This run uses the ASAP7 PDK with modified .lib files. The gates' delay, capacitance and power values were changed, so the results differ from those of the original ASAP7. The other PDK files (.lef, .gds, wire RC) are unchanged.

==> src/rtl/data_sync_hs.sv <==
// Multi-channel request/acknowledge data synchroniser. Each channel brings an
// asynchronous request through a flop chain and captures its bus on the detected event.
module data_sync_hs_ch #(
  parameter int NUM_STAGE   = 2,
  parameter int BUS_WIDTH   = 8,
  parameter int TOGGLE_MODE = 0
) (
  input  logic                 clk,
  input  logic                 rst_n,
  input  logic [BUS_WIDTH-1:0] din,
  input  logic                 req,
  input  logic                 ready,
  input  logic                 ovr_clr,
  output logic [BUS_WIDTH-1:0] dout,
  output logic                 pulse,
  output logic                 valid,
  output logic                 ack,
  output logic                 ovr
);
  logic [NUM_STAGE-1:0] chain;
  logic                 sreq;
  logic                 evt;

  assign sreq = chain[NUM_STAGE-1];
  // ack is the delay flop, so the edge detector compares against what the source sees
  assign evt  = (TOGGLE_MODE != 0) ? (sreq ^ ack) : (sreq & ~ack);

  always_ff @(posedge clk or negedge rst_n) begin
    if (!rst_n) begin
      chain <= '0;
      ack   <= 1'b0;
      pulse <= 1'b0;
      dout  <= '0;
      valid <= 1'b0;
      ovr   <= 1'b0;
    end else begin
      chain <= {chain[NUM_STAGE-2:0], req};
      ack   <= sreq;
      pulse <= evt;
      if (evt) dout <= din;
      valid <= evt | (valid & ~ready);
      // a fresh overwrite beats a simultaneous clear
      ovr   <= (ovr & ~ovr_clr) | (evt & valid & ~ready);
    end
  end
endmodule

module data_sync_hs #(
  parameter int NUM_STAGE   = 2,
  parameter int BUS_WIDTH   = 8,
  parameter int NUM_CH      = 2,
  parameter int TOGGLE_MODE = 0
) (
  input  logic                        clk,
  input  logic                        rst_n,
  input  logic [NUM_CH*BUS_WIDTH-1:0] unsync_bus,
  input  logic [NUM_CH-1:0]           bus_enable,
  input  logic [NUM_CH-1:0]           sync_ready,
  input  logic                        ovr_clr,
  output logic [NUM_CH*BUS_WIDTH-1:0] sync_bus,
  output logic [NUM_CH-1:0]           enable_pulse,
  output logic [NUM_CH-1:0]           sync_valid,
  output logic [NUM_CH-1:0]           sync_ack,
  output logic [NUM_CH-1:0]           overrun
);
  for (genvar c = 0; c < NUM_CH; c++) begin : g_ch
    data_sync_hs_ch #(
      .NUM_STAGE  (NUM_STAGE),
      .BUS_WIDTH  (BUS_WIDTH),
      .TOGGLE_MODE(TOGGLE_MODE)
    ) u_ch (
      .clk    (clk),
      .rst_n  (rst_n),
      .din    (unsync_bus[c*BUS_WIDTH +: BUS_WIDTH]),
      .req    (bus_enable[c]),
      .ready  (sync_ready[c]),
      .ovr_clr(ovr_clr),
      .dout   (sync_bus[c*BUS_WIDTH +: BUS_WIDTH]),
      .pulse  (enable_pulse[c]),
      .valid  (sync_valid[c]),
      .ack    (sync_ack[c]),
      .ovr    (overrun[c])
    );
  end
endmodule
==> config.mk <==
export PLATFORM = asap7
export DESIGN_NAME = data_sync_hs
export DESIGN_NICKNAME = d
export VERILOG_FILES = /design/src/rtl/data_sync_hs.sv
export SDC_FILE = /design/constraint.sdc
export NUM_CORES = 1
export LEC_CHECK = 0
export BC_NLDM_LIB_FILES = /design/modified/asap7sc7p5t_AO_RVT_FF_nldm_211120.lib /design/modified/asap7sc7p5t_INVBUF_RVT_FF_nldm_220122.lib /design/modified/asap7sc7p5t_OA_RVT_FF_nldm_211120.lib /design/modified/asap7sc7p5t_SIMPLE_RVT_FF_nldm_211120.lib /design/modified/asap7sc7p5t_SEQ_RVT_FF_nldm_220123.lib
export BUFFER_PORTS_ARGS = -buffer_cell BUFx4_ASAP7_75t_R
export CORE_AREA = 1 1 8.2 8.4
export CORNER = BC
export CTS_BUF_LIST = BUFx4_ASAP7_75t_R
export DETAILED_ROUTE_END_ITERATION = 16
export DIE_AREA = 0 0 9.2 9.4
export MAX_ROUTING_LAYER = M5
export PLACE_DENSITY = 0.64
export SYNTH_ARGS = -nofsm -noshare
export SYNTH_HDL_FRONTEND = slang
export SYNTH_SLANG_ARGS = --single-unit
==> constraint.sdc <==
# times in ps, capacitances in fF
create_clock -name clk -period 338 [get_ports clk]
set_clock_uncertainty 20 [all_clocks]
set_input_delay 0 -clock clk [delete_from_list [all_inputs] [get_ports clk]]
set_output_delay 0 -clock clk [all_outputs]
set_load 5 [all_outputs]
==> asap7_excerpts/config.mk <==
# From asap7/config.mk (excerpt)
# The design's config.mk overrides what is set with ?=.
export DONT_USE_CELLS          = *x1p*_ASAP7* *xp*_ASAP7*
export DONT_USE_CELLS          += SDF* ICG*
export IO_PLACER_H             ?= M4
export IO_PLACER_V             ?= M5
export MIN_ROUTING_LAYER       ?= M2
export MIN_CLK_ROUTING_LAYER   ?= M4
export MAX_ROUTING_LAYER       ?= M7
==> asap7_excerpts/tech.lef <==
# From asap7/lef/asap7_tech_1x_201209.lef (excerpt)
LAYER M2
  TYPE ROUTING ;
  DIRECTION HORIZONTAL ;
  WIDTH 0.018 ;
  PITCH 0.045 0.036 ;
END M2
LAYER M3
  TYPE ROUTING ;
  DIRECTION VERTICAL ;
  PITCH 0.036 ;
  WIDTH 0.018 ;
END M3
LAYER M4
  TYPE ROUTING ;
  DIRECTION HORIZONTAL ;
  PITCH 0.048 ;
  WIDTH 0.024 ;
END M4
LAYER M5
  TYPE ROUTING ;
  DIRECTION VERTICAL ;
  PITCH 0.048 ;
  WIDTH 0.024 ;
END M5
LAYER M6
  TYPE ROUTING ;
  DIRECTION HORIZONTAL ;
  PITCH 0.064 ;
  WIDTH 0.032 ;
END M6
LAYER M7
  TYPE ROUTING ;
  DIRECTION VERTICAL ;
  PITCH 0.064 ;
  WIDTH 0.032 ;
  TYPE ROUTING ;
  DIRECTION VERTICAL ;
END M7
# From asap7/lef/asap7sc7p5t_28_R_1x_220121a.lef (excerpt)
SITE asap7sc7p5t
  CLASS CORE ;
  SIZE 0.054 BY 0.270 ;
END asap7sc7p5t
==> asap7_excerpts/setRC.tcl <==
# From asap7/setRC.tcl (excerpt)
# kohm/um and fF/um, for estimates until the routed wires are extracted.
set_layer_rc -layer M2 -resistance 4.62311E-02 -capacitance 1.84542E-01
set_layer_rc -layer M3 -resistance 3.63251E-02 -capacitance 1.53955E-01
set_layer_rc -layer M4 -resistance 2.03083E-02 -capacitance 1.89434E-01
set_layer_rc -layer M5 -resistance 1.93005E-02 -capacitance 1.71593E-01
set_layer_rc -layer M6 -resistance 1.18619E-02 -capacitance 1.76146E-01
set_layer_rc -layer M7 -resistance 1.25311E-02 -capacitance 1.47030E-01
set_wire_rc -signal -resistance 3.23151E-02 -capacitance 1.73323E-01
set_wire_rc -clock -resistance 5.13971E-02 -capacitance 1.44549E-01
==> asap7_excerpts/modified/cells.lib <==
/* modified .lib: these are not the original PDK's values */
/* An excerpt, not the whole library; the values are the modified ones that the flow read. Cells:
   for some kinds of gate, the type with the most total area after synthesis (run 1). It also covers
   part of the worst setup path after synthesis (run 1). Some of that path's arcs have their delay
   table, with only the index points near the path's slews and loads. Further tables are examples,
   with their first few index points only. All files have the units and conditions of the first.
   Everything else is left out. */
/* /design/modified/asap7sc7p5t_AO_RVT_FF_nldm_211120.lib (modified) */
library (asap7sc7p5t_AO_RVT_FF_nldm_211120) {
  delay_model : table_lookup;
  capacitive_load_unit (1,ff);
  leakage_power_unit : "1pW";
  time_unit : "1ps";
  voltage_unit : "1V";
  nom_voltage : 0.77;
  lu_table_template (delay_template_7x7_x1) {
    variable_1 : input_net_transition;
    variable_2 : total_output_net_capacitance;
  }
  power_lut_template (power_template_7x7_x1) {
    variable_1 : input_transition_time;
    variable_2 : total_output_net_capacitance;
  }
  cell (AO21x2_ASAP7_75t_R) {
    area : 0.10206;
    leakage_power () {
      value : 287.735;
    }
    pin (Y) {
      direction : output;
      function : "(A1 * A2) + (B)";
      max_capacitance : 92.16;
      timing () {
        related_pin : "A2";
        timing_sense : positive_unate;
        timing_type : combinational;
        cell_rise (delay_template_7x7_x1) {
          index_1 ("5, 10, 20");
          index_2 ("1.44, 2.88");
          values ( \
            "15.5223, 18.132", \
            "17.073, 19.6415", \
            "19.7532, 22.349" \
          );
        }
      }
      internal_power () {
        related_pin : "B";
        when : "(!A1 * !A2)";
        rise_power (power_template_7x7_x1) {
          index_1 ("5, 10, 20");
          index_2 ("1.44, 2.88");
          values ( \
            "0.336303, 0.353141", \
            "0.319266, 0.332208", \
            "0.321955, 0.326286" \
          );
        }
      }
    }
    pin (A1) {
      direction : input;
      capacitance : 0.508101;
    }
    pin (A2) {
      direction : input;
      capacitance : 0.521158;
    }
    pin (B) {
      direction : input;
      capacitance : 0.521365;
    }
  }
}
/* /design/modified/asap7sc7p5t_INVBUF_RVT_FF_nldm_220122.lib (modified) */
library (asap7sc7p5t_INVBUF_RVT_FF_nldm_211120) {
  lu_table_template (delay_template_7x7_x1) {
    variable_1 : input_net_transition;
    variable_2 : total_output_net_capacitance;
  }
  cell (BUFx2_ASAP7_75t_R) {
    area : 0.0729;
    leakage_power () {
      value : 228.754;
    }
    pin (Y) {
      direction : output;
      function : "A";
      max_capacitance : 92.16;
    }
    pin (A) {
      direction : input;
      capacitance : 0.530879;
    }
  }
  cell (BUFx6f_ASAP7_75t_R) {
    area : 0.1458;
    pin (Y) {
      direction : output;
      function : "A";
      max_capacitance : 184.32;
      timing () {
        related_pin : "A";
        timing_sense : positive_unate;
        timing_type : combinational;
        cell_rise (delay_template_7x7_x1) {
          index_1 ("5, 10, 20");
          index_2 ("5.76, 11.52");
          values ( \
            "8.62846, 10.5966", \
            "9.67835, 11.6294", \
            "11.3901, 13.3495" \
          );
        }
      }
    }
    pin (A) {
      direction : input;
      capacitance : 1.22651;
    }
  }
  cell (INVx1_ASAP7_75t_R) {
    area : 0.04374;
    leakage_power () {
      value : 44.358;
    }
    pin (Y) {
      direction : output;
      function : "!A";
      max_capacitance : 46.08;
    }
    pin (A) {
      direction : input;
      capacitance : 0.629019;
    }
  }
  cell (INVx6_ASAP7_75t_R) {
    area : 0.11664;
    pin (Y) {
      direction : output;
      function : "!A";
      max_capacitance : 368.64;
      timing () {
        related_pin : "A";
        timing_sense : negative_unate;
        timing_type : combinational;
        cell_fall (delay_template_7x7_x1) {
          index_1 ("20, 40");
          index_2 ("5.76, 11.52, 23.04");
          values ( \
            "6.47827, 9.11516, 13.2015", \
            "8.13189, 11.6626, 17.0466" \
          );
        }
      }
    }
    pin (A) {
      direction : input;
      capacitance : 3.55721;
    }
  }
}
/* /design/modified/asap7sc7p5t_OA_RVT_FF_nldm_211120.lib (modified) */
library (asap7sc7p5t_OA_RVT_FF_nldm_211120) {
  lu_table_template (delay_template_7x7_x1) {
    variable_1 : input_net_transition;
    variable_2 : total_output_net_capacitance;
  }
  cell (OAI22x1_ASAP7_75t_R) {
    area : 0.1458;
    leakage_power () {
      value : 238.955;
    }
    pin (Y) {
      direction : output;
      function : "(!A1 * !A2) + (!B1 * !B2)";
      max_capacitance : 46.08;
      timing () {
        related_pin : "A1";
        timing_sense : negative_unate;
        timing_type : combinational;
        cell_rise (delay_template_7x7_x1) {
          index_1 ("5, 10");
          index_2 ("0.72, 1.44");
          values ( \
            "4.96784, 6.29527", \
            "5.70148, 7.02502" \
          );
        }
      }
    }
    pin (A1) {
      direction : input;
      capacitance : 1.10183;
    }
    pin (A2) {
      direction : input;
      capacitance : 1.22837;
    }
    pin (B1) {
      direction : input;
      capacitance : 1.01604;
    }
    pin (B2) {
      direction : input;
      capacitance : 1.14932;
    }
  }
}
/* /design/modified/asap7sc7p5t_SIMPLE_RVT_FF_nldm_211120.lib (modified) */
library (asap7sc7p5t_SIMPLE_RVT_FF_nldm_250407) {
  lu_table_template (delay_template_7x7) {
    variable_1 : input_net_transition;
    variable_2 : total_output_net_capacitance;
  }
  power_lut_template (power_template_7x7) {
    variable_1 : input_transition_time;
    variable_2 : total_output_net_capacitance;
  }
  cell (AND3x1_ASAP7_75t_R) {
    area : 0.08748;
    cell_leakage_power : 157.337;
    leakage_power () {
      value : 157.337;
    }
    pin (Y) {
      direction : output;
      function : "(A * B * C)";
      max_capacitance : 46.08;
      timing () {
        related_pin : "A";
        timing_sense : positive_unate;
        timing_type : combinational;
        cell_rise (delay_template_7x7) {
          index_1 ("5, 10, 20");
          index_2 ("0.72, 1.44");
          values ( \
            "10.1017, 11.7435", \
            "10.907, 12.5396", \
            "12.5034, 14.1446" \
          );
        }
      }
      internal_power () {
        related_pin : "C";
        rise_power (power_template_7x7) {
          index_1 ("5, 10, 20");
          index_2 ("0.72, 1.44");
          values ( \
            "0.673552, 0.691844", \
            "0.653691, 0.671786", \
            "0.635264, 0.647101" \
          );
        }
      }
    }
    pin (A) {
      direction : input;
      capacitance : 0.561857;
    }
    pin (B) {
      direction : input;
      capacitance : 0.526704;
    }
    pin (C) {
      direction : input;
      capacitance : 0.555059;
    }
  }
  cell (NAND2x2_ASAP7_75t_R) {
    area : 0.1458;
    cell_leakage_power : 242.438;
    leakage_power () {
      value : 242.438;
    }
    pin (Y) {
      direction : output;
      function : "(!A) + (!B)";
      max_capacitance : 92.16;
      timing () {
        related_pin : "B";
        timing_sense : negative_unate;
        timing_type : combinational;
        cell_rise (delay_template_7x7) {
          index_1 ("5, 10");
          index_2 ("1.44, 2.88, 5.76");
          values ( \
            "5.58144, 7.42939, 10.9411", \
            "6.97221, 8.83687, 12.3653" \
          );
        }
      }
    }
    pin (A) {
      direction : input;
      capacitance : 2.28801;
    }
    pin (B) {
      direction : input;
      capacitance : 2.42172;
    }
  }
  cell (OR2x2_ASAP7_75t_R) {
    area : 0.08748;
    cell_leakage_power : 247.774;
    leakage_power () {
      value : 247.774;
    }
    pin (Y) {
      direction : output;
      function : "(A) + (B)";
      max_capacitance : 92.16;
      timing () {
        related_pin : "A";
        timing_sense : positive_unate;
        timing_type : combinational;
        cell_rise (delay_template_7x7) {
          index_1 ("5, 10");
          index_2 ("1.44, 2.88, 5.76");
          values ( \
            "10.5699, 12.3129, 15.3854", \
            "11.7249, 13.4633, 16.5415" \
          );
        }
      }
    }
    pin (A) {
      direction : input;
      capacitance : 0.660237;
    }
    pin (B) {
      direction : input;
      capacitance : 0.657848;
    }
  }
  cell (TIEHIx1_ASAP7_75t_R) {
    area : 0.04374;
    cell_leakage_power : 2.01509;
    leakage_power () {
      value : 2.01509;
    }
    pin (H) {
      direction : output;
      function : "1";
    }
  }
}
/* /design/modified/asap7sc7p5t_SEQ_RVT_FF_nldm_220123.lib (modified) */
library (asap7sc7p5t_SEQ_RVT_FF_nldm_220123) {
  lu_table_template (delay_template_7x7) {
    variable_1 : input_net_transition;
    variable_2 : total_output_net_capacitance;
  }
  power_lut_template (passive_power_template_7x1) {
    variable_1 : input_transition_time;
  }
  cell (DFFASRHQNx1_ASAP7_75t_R) {
    area : 0.37908;
    leakage_power () {
      value : 230.712;
    }
    pin (QN) {
      direction : output;
      function : "IQN";
      max_capacitance : 46.08;
      timing () {
        related_pin : "CLK";
        timing_sense : non_unate;
        timing_type : rising_edge;
        cell_rise (delay_template_7x7) {
          index_1 ("5, 10, 20");
          index_2 ("2.88, 5.76, 11.52");
          values ( \
            "42.1379, 50.9449, 65.9262", \
            "43.5284, 52.3336, 67.3486", \
            "45.9924, 54.8003, 69.8096" \
          );
        }
      }
    }
    pin (CLK) {
      direction : input;
      capacitance : 0.432711;
      internal_power () {
        when : "(!D * !RESETN * !SETN * !QN)";
        rise_power (passive_power_template_7x1) {
          index_1 ("5, 10");
          values ( \
            "0.518475, 0.510973" \
          );
        }
      }
    }
    pin (D) {
      direction : input;
      capacitance : 0.536149;
    }
    pin (RESETN) {
      direction : input;
      capacitance : 0.690502;
    }
    pin (SETN) {
      direction : input;
      capacitance : 1.00144;
    }
    ff (IQN,IQNN) {
      clear : "!SETN";
      clocked_on : "CLK";
      next_state : "!D";
      preset : "!RESETN";
    }
  }
}
Results with the modified .lib:
# Cells and area after synthesis (run 1), for the excerpt's cell types
[synth_cells_by_type] lib_cell="DFFASRHQNx1" count=28 area_um2=10.614
[synth_cells_by_type] lib_cell="AND3x1" count=14 area_um2=1.225
[synth_cells_by_type] lib_cell="AO21x2" count=12 area_um2=1.225
[synth_cells_by_type] lib_cell="INVx1" count=28 area_um2=1.225
[synth_cells_by_type] lib_cell="BUFx2" count=8 area_um2=0.583
[synth_cells_by_type] lib_cell="BUFx6f" count=4 area_um2=0.583
[synth_cells_by_type] lib_cell="NAND2x2" count=2 area_um2=0.292
[synth_cells_by_type] lib_cell="OAI22x1" count=2 area_um2=0.292
[synth_cells_by_type] lib_cell="INVx6" count=2 area_um2=0.233
[synth_cells_by_type] lib_cell="OR2x2" count=2 area_um2=0.175
[synth_cells_by_type] lib_cell="TIEHIx1" count=1 area_um2=0.044
[synth_cells_by_type] lib_cell="types not in the excerpt (3)" count=8 area_um2=0.729
[synth_cells_by_type] lib_cell="total" count=111 area_um2=17.219

# Slew, load and delay along the worst setup path after synthesis (run 1)
# OpenSTA, ideal clock, no wires.
[synth_path_start] path_kind="flip-flop to flip-flop" launch_clk_at_ps=0.0
[synth_arcs] lib_cell="DFFASRHQNx1" arc="CLK to QN" edge_in_out="rise to rise" in_slew_ps=0.0 fanout=1 load_fF=3.56 arc_delay_ps=42.8 t_out_ps=42.8
[synth_arcs] lib_cell="INVx6" arc="A to Y" edge_in_out="rise to fall" in_slew_ps=28.5 fanout=10 load_fF=7.29 arc_delay_ps=8.0 t_out_ps=50.8
[synth_arcs] lib_cell="NAND2x2" arc="B to Y" edge_in_out="fall to rise" in_slew_ps=9.8 fanout=2 load_fF=1.75 arc_delay_ps=7.3 t_out_ps=58.1
[synth_arcs] lib_cell="BUFx6f" arc="A to Y" edge_in_out="rise to rise" in_slew_ps=9.2 fanout=10 load_fF=6.54 arc_delay_ps=9.8 t_out_ps=67.9
[synth_arcs] lib_cell="AO21x2" arc="A2 to Y" edge_in_out="rise to rise" in_slew_ps=6.6 fanout=1 load_fF=0.54 arc_delay_ps=14.4 t_out_ps=82.3
[synth_capture] arrival_time_ps=82.3 required_time_ps=304.7 slack_ps=222.4

Results with the modified .lib:
==> results of run 1 <==
[critical path: cells and delay by family, from the launching register on]
kind	cells	cell delay [ps]
compound gates	1	22
flops	1	59
simple gates	1	28
buf+inv	1	8
[routing by layer]
metal	up-vias	track usage, %
M1	632	-
M2	812	11.0
M3	79	13.5
M4	28	1.96
M5	0	2.49
M6	0	-
M7	-	-
[final timing paths]
| check | cells past startpoint | slack [ps] | end |
|---|---|---|---|
| worst min register to register | 1 | 5 | g_ch[1].u_ch.chain[1] |
| worst min-delay path | 7 | -0.09 | g_ch[1].u_ch.chain[0] |
| min in group asynchronous | 7 | 0.5 | g_ch[1].u_ch.ack |
| worst max-delay path | 3 | 187 | g_ch[1].u_ch.dout[4] |
| max in group asynchronous | 7 | 281 | g_ch[0].u_ch.dout[5] |
| worst max register to register | 3 | 187 | g_ch[1].u_ch.dout[4] |
[synth_stat cells (all sizes together)]
cell type and instances:
OR2 2, OA21 2, AO21 16, TIEHI 1
DFFASRHQN 28, BUF 12, OAI22 2, AND3 14
NAND2 4, INV 30
[power by group]
| group | total (uW) | switching, uW | internal [uW] | leakage (uW) |
|---|---|---|---|---|
| registers | 179 | 5.84 | 173 | 0.00390 |
| clock network | 66.5 | 31.2 | 35.3 | 0.000600 |
| logic | 151 | 48.9 | 102 | 0.0286 |
[cell type report]
cell class,instances,area [sq um]
well taps,54,1.57
multi-input cells,40,3.94
flip-flops and latches,28,10.6
tie cells,28,1.22
clock buffers,3,0.306
repair buffers,149,12.2
inverters,30,1.46
fillers,259,20.6
[cell families after synthesis]
kind of cell,count (synthesis),share of synthesized area (%)
AOI/OAI and AO/OA,20,12.0
buffers and inverters,42,15.2
DFF,28,61.6
other,1,0.254
and+or+nand+nor,20,10.8
[sequential cells by signal, indices dropped and copies added, names as in the netlist]
register,count
g_ch.u_ch.pulse,2
g_ch.u_ch.ovr,2
g_ch.u_ch.valid,2
g_ch.u_ch.chain,4
g_ch.u_ch.ack,2
g_ch.u_ch.dout,16
[stage by stage]
stage / instances / power, uW / hold slack (ps)
6_report: 332 / 397 / -0.0898
5_1_grt: 332 / 404 / 0.324
4_1_cts: 330 / 396 / -3.76
3_5_place_dp: 226 / 287 / -18.3
3_3_place_gp: 226 / 286 / -18.3
2_1_floorplan: 138 / 243 / -35.4
[repair_timing]
item / CTS / global route
hold buffers: 101 / 2
gates resized for setup: 0 / 0
hold endpoints to repair: 50 / 2
==> results.toml, run 1 <==
[timing]
setup_slack_ps = 187
relSlewSlack_pct = 82.0
fin_hold_ws_ps = -0.0898
fin_crit_sh_pct = 44.7
rsz0062_at_grt = "no"
final.setup.tns_ps = 0
max_freq_mhz = 6620
setup_viol = 0
min_period_ps = 151
tightestPinTransition_ps = 57.6
finalHoldViolations = 1
timing_max_transition_violations_final = 0

[detailed_routing]
via_count = 1551
detail_route.wl_per_cell_um = 1.21
drc = 0
ant_nets = 0
dr.pass1.iters = 2
wl_m2_um = 129
via_per_inst = 4.67
wl_m3_um = 215
routed_wl_um = 402
drtIter0Drc = 11
top_layer_used = "M5"
wl_m4_um = 30

[yosys]
synth-seq-area-share_pct = 61.6
synth-seq-cells = 28
syn_area_sq_um = 17.2
yosys.area.top_type_share_pct = 61.6
avgSynthCellArea_sq_um = 0.155
ys_warn_count = 1
yosys.area.top_type = "DFFASRHQNx1"
ys_types = 14
ys_top_cells_by_area = "DFFASRHQNx1 62%, AND3x1 7.1%, AO21x2 7.1%, INVx1 7.1%, BUFx2 3.4%"
synth_cells = 111

[global_route]
grt_pass1_vias = 1636
grt_max_degree = 29
grt_overflow = 0
globalRouteTotalUtil_pct = 7.77
grt_pass1_wl_um = 676

[final_layout]
final_common_cell = "BUFx2"
nets = 303
stdcell_area_sq_um = 31.3
antennaDiodeCount = 0
drive_gt1_share_pct = 61.9
layout_common_cells = "103 x BUFx2, 49 x BUFx4, 28 x INVx1, 28 x DFFASRHQNx1, 28 x TIEHIx1"
area_growth_syn_to_layout_pct = 81.9
utilization_pct = 60.3

[clocking]
cts.sinks = 28
clk_latency_ps = 26
clockRootBuffer = "BUFx4"
post-cts-setup-buffers = 0
h-tree-depth = 1
cts_made_buffers = 3
cts_buffer_depth = 2
tritoncts = "built"
clkTransAtPathRegs_ps = 14

[worst_setup_path]
crit_chain = "NAND2x2 > AO21x2 > BUFx2"
cp-startpoint = "g_ch[1].u_ch.ack"
worstReg2RegStart = "g_ch[1].u_ch.ack"
required_ps = 333
critPathSlowestCell = "DFFASRHQNx1"
cp-end-kind = "register"
worstSetupStartpointType = "register"
cp.arrival_ps = 146
critPathMaxStageDelay_ps = 59
path_max_fanout = 11
crit_type = "register to register"

[floorplanning]
die_w_um = 9.20
core_sq_um = 52.0
die_h_um = 9.40
num_rows = 27
dieArea_sq_um = 86.5
initial_core_util_pct = 33.1
num_io_pins = 47

[placement]
io_buffers = 46
dp_worst_setup_slack_ps = 197
gp_congestion = 0.525
place_area_sq_um = 23.5
hpwl_um = 240

[run]
drv_cap = 0

[hold_path]
hold_path_startpoint = "bus_enable[1]"
hold_path.class = "primary input to register"

[power]
irDropWorstVdd_uv = 4950
p_leak_uw = 0.0331
p_per_area_mw_per_mm2 = 12700

[outcome]
status = "finished with violations"
violations = "negative hold slack"
(Power assumes the default switching activity.)
==> run 2: changes to the inputs <==
--- a/config.mk
+++ b/config.mk
@@ -5,13 +5,14 @@
 export SDC_FILE = /design/constraint.sdc
 export NUM_CORES = 1
 export LEC_CHECK = 0
+export ABC_AREA = 1
 export BC_NLDM_LIB_FILES = /design/modified/asap7sc7p5t_AO_RVT_FF_nldm_211120.lib /design/modified/asap7sc7p5t_INVBUF_RVT_FF_nldm_220122.lib /design/modified/asap7sc7p5t_OA_RVT_FF_nldm_211120.lib /design/modified/asap7sc7p5t_SIMPLE_RVT_FF_nldm_211120.lib /design/modified/asap7sc7p5t_SEQ_RVT_FF_nldm_220123.lib
 export BUFFER_PORTS_ARGS = -buffer_cell BUFx4_ASAP7_75t_R
-export CORE_AREA = 1 1 8.2 8.4
+export CORE_AREA = 1 1 8.6 8.8
 export CORNER = BC
 export CTS_BUF_LIST = BUFx4_ASAP7_75t_R
 export DETAILED_ROUTE_END_ITERATION = 16
-export DIE_AREA = 0 0 9.2 9.4
+export DIE_AREA = 0 0 9.6 9.8
 export MAX_ROUTING_LAYER = M5
 export PLACE_DENSITY = 0.64
 export SYNTH_ARGS = -nofsm -noshare
==> constraint.sdc (replaced) <==
# times in ps, capacitances in fF
create_clock -name clk -period 140 [get_ports clk]
set_clock_uncertainty 20 [all_clocks]
set_input_delay 0 -clock clk [delete_from_list [all_inputs] [get_ports clk]]
set_output_delay 0 -clock clk [all_outputs]
set_load 5 [all_outputs]
Results with the modified .lib:
==> run 2 against run 1 <==
Compared with the run above: the flow still finishes with violations (negative hold slack); flip-flop and latch count is the same; cell count grew 17%; combinational power grew to 2.7 times the previous value; clock power grew 140%; design area grew 13%; global-route usage shrank 0.67 points; via count grew 13%; largest cell class unchanged.
==> results.toml, run 2 <==
[floorplanning]
num_rows = 28
core_sq_um = 57.2
die_w_um = 9.60
initial_core_util_pct = 33.7
num_io_pins = 47
dieArea_sq_um = 94.1
die_h_um = 9.80

[yosys]
ys_warn_count = 1
synth-seq-area-share_pct = 55.0
synth-seq-cells = 28
synth_xor_area_share_pct = 0
yosysMostFrequentCell = "INVx1"
synth_cells = 133
avgSynthCellArea_sq_um = 0.145
ys_top_cells_by_area = "DFFASRHQNx1 55%, OAI21x1 21%, INVx1 10%, BUFx2 3.0%, BUFx12f 2.7%"
ys_types = 12
synthAdderAreaFrac_pct = 0
synth_comb_area_leader = "compound AO/OA/AOI/OAI gates"
synth_compound_area_share_pct = 20.6
syn_area_sq_um = 19.3
yosys.area_share.simple_pct = 4.23
netlist_top_cells_count = "44 x INVx1, 34 x OAI21x1, 28 x DFFASRHQNx1, 8 x BUFx2"
ys.flop_type = "DFFASRHQNx1"
yosys.area.top_type_share_pct = 55.0
async_flop_share_pct = 100
yosys.area.top_type = "DFFASRHQNx1"

[detailed_routing]
routed_wl_um = 454
dr.pass1.iters = 2
detail_route.wl_per_cell_um = 1.17
ant_nets = 0
via_count = 1755
via_per_inst = 4.53
drtIter0Drc = 8
drc = 0

[worst_setup_path]
rr_worst_depth = 4
crit_chain = "INVx2 > BUFx4"
cp-startpoint = "g_ch[1].u_ch.ack"
critPathMaxStageDelay_ps = 47
crit_type = "register to primary output"
worstSetupStartpointType = "register"
crit_family = "flip-flops"
rrSetupSlack_ps = 13
rr_endpoint = "g_ch[0].u_ch.valid"
worstReg2RegStart = "g_ch[0].u_ch.chain[1]"
required_ps = 120
cp-end-kind = "primary output"
cp.arrival_ps = 112
path_max_fanout = 9
critPathSlowestCell = "DFFASRHQNx1"
cp_num_buf_inv = 2

[final_layout]
layout_common_cells = "132 x BUFx2, 49 x BUFx4, 44 x INVx1"
drive_gt1_share_pct = 57.7
utilization_pct = 62.1
final_common_cell = "BUFx2"
top_register = "g_ch.u_ch.dout"
area_growth_syn_to_layout_pct = 84.1
antennaDiodeCount = 0
largest_reg_flops = 16
top_regs = "g_ch.u_ch.dout x16, g_ch.u_ch.chain x4"
fill_cells = 305
nets = 356

[timing]
max_freq_mhz = 7560
finalHoldViolations = 2
fin_hold_ws_ps = -1.73
fin_crit_sh_pct = 94.5
relSlewSlack_pct = 82.1
tightestPinTransition_ps = 57.4
setup_viol = 0
min_period_ps = 132
final.setup.tns_ps = 0
timing_max_transition_violations_final = 0
rsz0062_at_grt = "no"

[clocking]
h-tree-depth = 1
clkTransAtPathRegs_ps = 13
tritoncts = "built"
cts_made_buffers = 3
post-cts-setup-buffers = 0
clockRootBuffer = "BUFx4"
cts.sinks = 28
cts_buffer_depth = 2
clk_latency_ps = 27

[hold_path]
hold_path_depth = 8
hold_path.class = "primary input to register"
hold_path_startpoint = "unsync_bus[11]"
holdPathEnd = "g_ch[1].u_ch.dout[3]"

[global_route]
use_m4_pct = 2.73
grt_busiest_layer = "M3"
grt_pass1_wl_um = 670
grt_pass1_vias = 1642
grtUsagem3_pct = 11.5
globalRouteTotalUtil_pct = 7.10
grt_max_degree = 29
grt_use_m2_pct = 11.0
grt_overflow = 0

[power]
p_leak_uw = 0.0350
irDropWorstVdd_uv = 7840
p_per_area_mw_per_mm2 = 28300

[run]
drv_cap = 0

[outcome]
violations = "negative hold slack"
status = "finished with violations"

[placement]
gp_congestion = 0.557
io_buffers = 46
hpwl_um = 242
## run 2: what timing repair did
item,in CTS,in global routing
hold buffers,101,31
gates resized for setup,0,0
hold endpoints to repair,50,18
## run 2: power breakdown
| group | leakage [uW] | internal, uW | switching [uW] | total (uW) |
|---|---|---|---|---|
| sequential | 0.00389 | 418 | 12.8 | 431 |
| clock | 0.000600 | 85.3 | 77.1 | 162 |
| combinational | 0.0305 | 260 | 151 | 411 |
| total | 0.0350 | 764 | 241 | 1000 |
## run 2: per-stage QoR
stage	cells	worst slack (ps)	total power, uW	instance area, sq um
6_report	387	7.76	1000	35.5
5_1_grt	387	5.57	1030	35.5
4_1_cts	356	8.31	977	33.2
3_5_place_dp	252	23.0	709	25.6
3_3_place_gp	252	24.2	708	25.6
2_1_floorplan	160	28.6	604	20.5
## run 2: layer usage
metal / share of wire (%) / wire length [um] / vias up
M5: 2.4 / 11 / 0
M4: 9.0 / 41 / 15
M2: 35 / 157 / 926
M1: - / - / 738
M3: 54 / 243 / 76
M7: 0 / 0 / -
M6: 0 / 0 / 0
## run 2: layout make-up
type                            instances  area, sq um  area share (%)
Inverter                               50         2.45            6.90
Sequential cell                        28         10.6            29.9
Tie cell                               28         1.22            3.45
Clock buffer                            3        0.306           0.862
Timing Repair Buffer                  180         14.5            40.8
Multi-Input combinational cell         42         4.78            13.5
Tap cell                               56         1.63            4.60
## run 2: logic make-up after synthesis
| family | Yosys count |
|---|---|
| buffers and inverters | 62 |
| AO/OA/AOI/OAI | 34 |
| flip-flops | 28 |
| AND/OR/NAND/NOR | 8 |
| other | 1 |
## run 2: tightest hold or removal path, cell delays in order
cell,delay (ps)
BUFx2,7
BUFx2,8
BUFx4,11
BUFx2,8
INVx1,3
BUFx2,8
OAI21x1,3
BUFx2,8
## run 2: worst max-delay path by stage
stage,to,slack [ps],depth (start not counted)
finish,sync_ack[1],8,2
CTS,sync_ack[1],8,2
global route,sync_ack[1],6,2
global placement,g_ch[0].u_ch.valid,24,3
detailed placement,g_ch[1].u_ch.valid,23,3
floorplan,g_ch[0].u_ch.ovr,29,5
==> run 3: changes to the inputs <==
--- a/config.mk
+++ b/config.mk
@@ -10,7 +10,7 @@
 export BUFFER_PORTS_ARGS = -buffer_cell BUFx4_ASAP7_75t_R
 export CORE_AREA = 1 1 8.6 8.8
 export CORNER = BC
-export CTS_BUF_LIST = BUFx4_ASAP7_75t_R
+export CTS_BUF_LIST = BUFx8_ASAP7_75t_R
 export DETAILED_ROUTE_END_ITERATION = 16
 export DIE_AREA = 0 0 9.6 9.8
 export MAX_ROUTING_LAYER = M5
Results with the modified .lib:
==> run 3 against run 2 <==
Compared with the run above: the flow still finishes with violations (negative hold slack); flip-flop and latch count unchanged; die area unchanged; utilization down 1.9 points; worst setup slack better by 5.6 ps; register-to-register slack about the same; cell count down 4.7%; critical path depth unchanged; critical path type unchanged; critical endpoint unchanged.
==> results.toml, run 3 (same netlist as run 2, synthesis figures left out) <==
[timing]
rsz0062_at_grt = "no"
tightestPinTransition_ps = 59.5
fin_crit_sh_pct = 90.5
setup_viol = 0
final.setup.tns_ps = 0
timing_max_transition_violations_final = 0
min_period_ps = 127
finalHoldViolations = 1
max_freq_mhz = 7890
fin_hold_ws_ps = -0.694
relSlewSlack_pct = 81.4

[clocking]
clk_latency_ps = 22
h-tree-depth = 1
cts_resized = 0
cts.sinks = 28
cts_made_buffers = 3
cts_buffer_depth = 2
tritoncts = "built"
clockRootBuffer = "BUFx8"
clkTransAtPathRegs_ps = 9

[detailed_routing]
drc = 0
drtIter0Drc = 19
ant_nets = 0
via_per_inst = 4.59
routed_wl_um = 419
dr.pass1.iters = 3
detail_route.wl_per_cell_um = 1.14
via_count = 1693

[final_layout]
instances_no_fill = 369
antennaDiodeCount = 0
stdcell_area_sq_um = 34.4
largest_reg_flops = 16
final_common_cell = "BUFx2"
top_register = "g_ch.u_ch.dout"
layout_common_cells = "114 x BUFx2, 46 x BUFx4, 44 x INVx1"
drive_gt1_share_pct = 55.3
area_growth_syn_to_layout_pct = 78.4
nets = 338
top_regs = "g_ch.u_ch.dout x16, g_ch.u_ch.chain x4"

[floorplanning]
num_rows = 28
die_w_um = 9.60
core_sq_um = 57.2
die_h_um = 9.80
num_io_pins = 47
initial_core_util_pct = 33.7
dieArea_sq_um = 94.1

[worst_setup_path]
crit_type = "register to primary output"
worstReg2RegStart = "g_ch[1].u_ch.chain[1]"
cp-end-kind = "primary output"
rr_worst_depth = 4
path_max_fanout = 9
rrSetupSlack_ps = 14
worstSetupStartpointType = "register"
required_ps = 120
cp.arrival_ps = 107
rr_endpoint = "g_ch[1].u_ch.dout[3]"

[power]
p_per_area_mw_per_mm2 = 31000
power_uw = 1070
p_leak_uw = 0.0336
irDropWorstVdd_uv = 10400

[placement]
io_buffers = 46
hpwl_um = 242
place_area_sq_um = 25.6
dp_cells = 252
gp_congestion = 0.557

[hold_path]
holdPathEnd = "g_ch[0].u_ch.ovr"
hold_path_depth = 8
hold_path_startpoint = "sync_ready[0]"
hold_path.class = "primary input to register"

[outcome]
violations = "negative hold slack"
status = "finished with violations"

[run]
drv_cap = 0

[global_route]
grt_overflow = 0
grt_pass1_vias = 1636
globalRouteTotalUtil_pct = 7.05
grt_pass1_wl_um = 669
grt_max_degree = 29
## run 3: per-layer routing
metal  GRT usage (%)  up-vias  wire, um
M1                 -      702         -
M2              11.0      897       154
M3              11.8       81       215
M4              2.42       13        39
M5             0.937        0        10
M6                 -        0         0
M7                 -        -         0
## run 3: what timing repair did
action                                  4_1_cts  5_1_grt
hold buffers                                101       13
endpoints found under the setup margin        0        0
hold endpoints to repair                     50       13
setup buffers                                 0        0
## run 3: layout make-up
type / instances / area (sq um)
flip-flops and latches: 28 / 10.6
repair buffers: 162 / 13.2
fillers: 320 / 22.7
multi-input cells: 42 / 4.78
inverters: 50 / 2.45
tie cells: 28 / 1.22
clock buffers: 3 / 0.525
well taps: 56 / 1.63
## run 3: per-stage QoR
stage,worst slack (ps),utilization [%]
after CTS,13.2,58.5
after floorplan,28.6,-
final,13.3,60.2
after global placement,24.2,44.7
after global routing,11.0,60.2
after detailed placement,23.0,44.7
## run 3: power by group
part / internal, uW / total [uW] / switching [uW]
clock: 160 / 239 / 79.1
combinational: 246 / 394 / 148
sequential: 420 / 433 / 12.7
total: 826 / 1070 / 240
## run 3: worst max path at each step
stage                                from            endpoint  cells after the start
floorplan           g_ch[0].u_ch.chain[1]    g_ch[0].u_ch.ovr                      5
global placement    g_ch[0].u_ch.chain[1]  g_ch[0].u_ch.valid                      3
detailed placement  g_ch[1].u_ch.chain[1]  g_ch[1].u_ch.valid                      3
CTS                      g_ch[1].u_ch.ack         sync_ack[1]                      2
global route             g_ch[0].u_ch.ack         sync_ack[0]                      2
finish                   g_ch[1].u_ch.ack         sync_ack[1]                      2
## run 3: worst max-delay path, stage by stage (launching register included)
cell	delay, ps
DFFASRHQNx1	46
INVx2	18
BUFx4	18
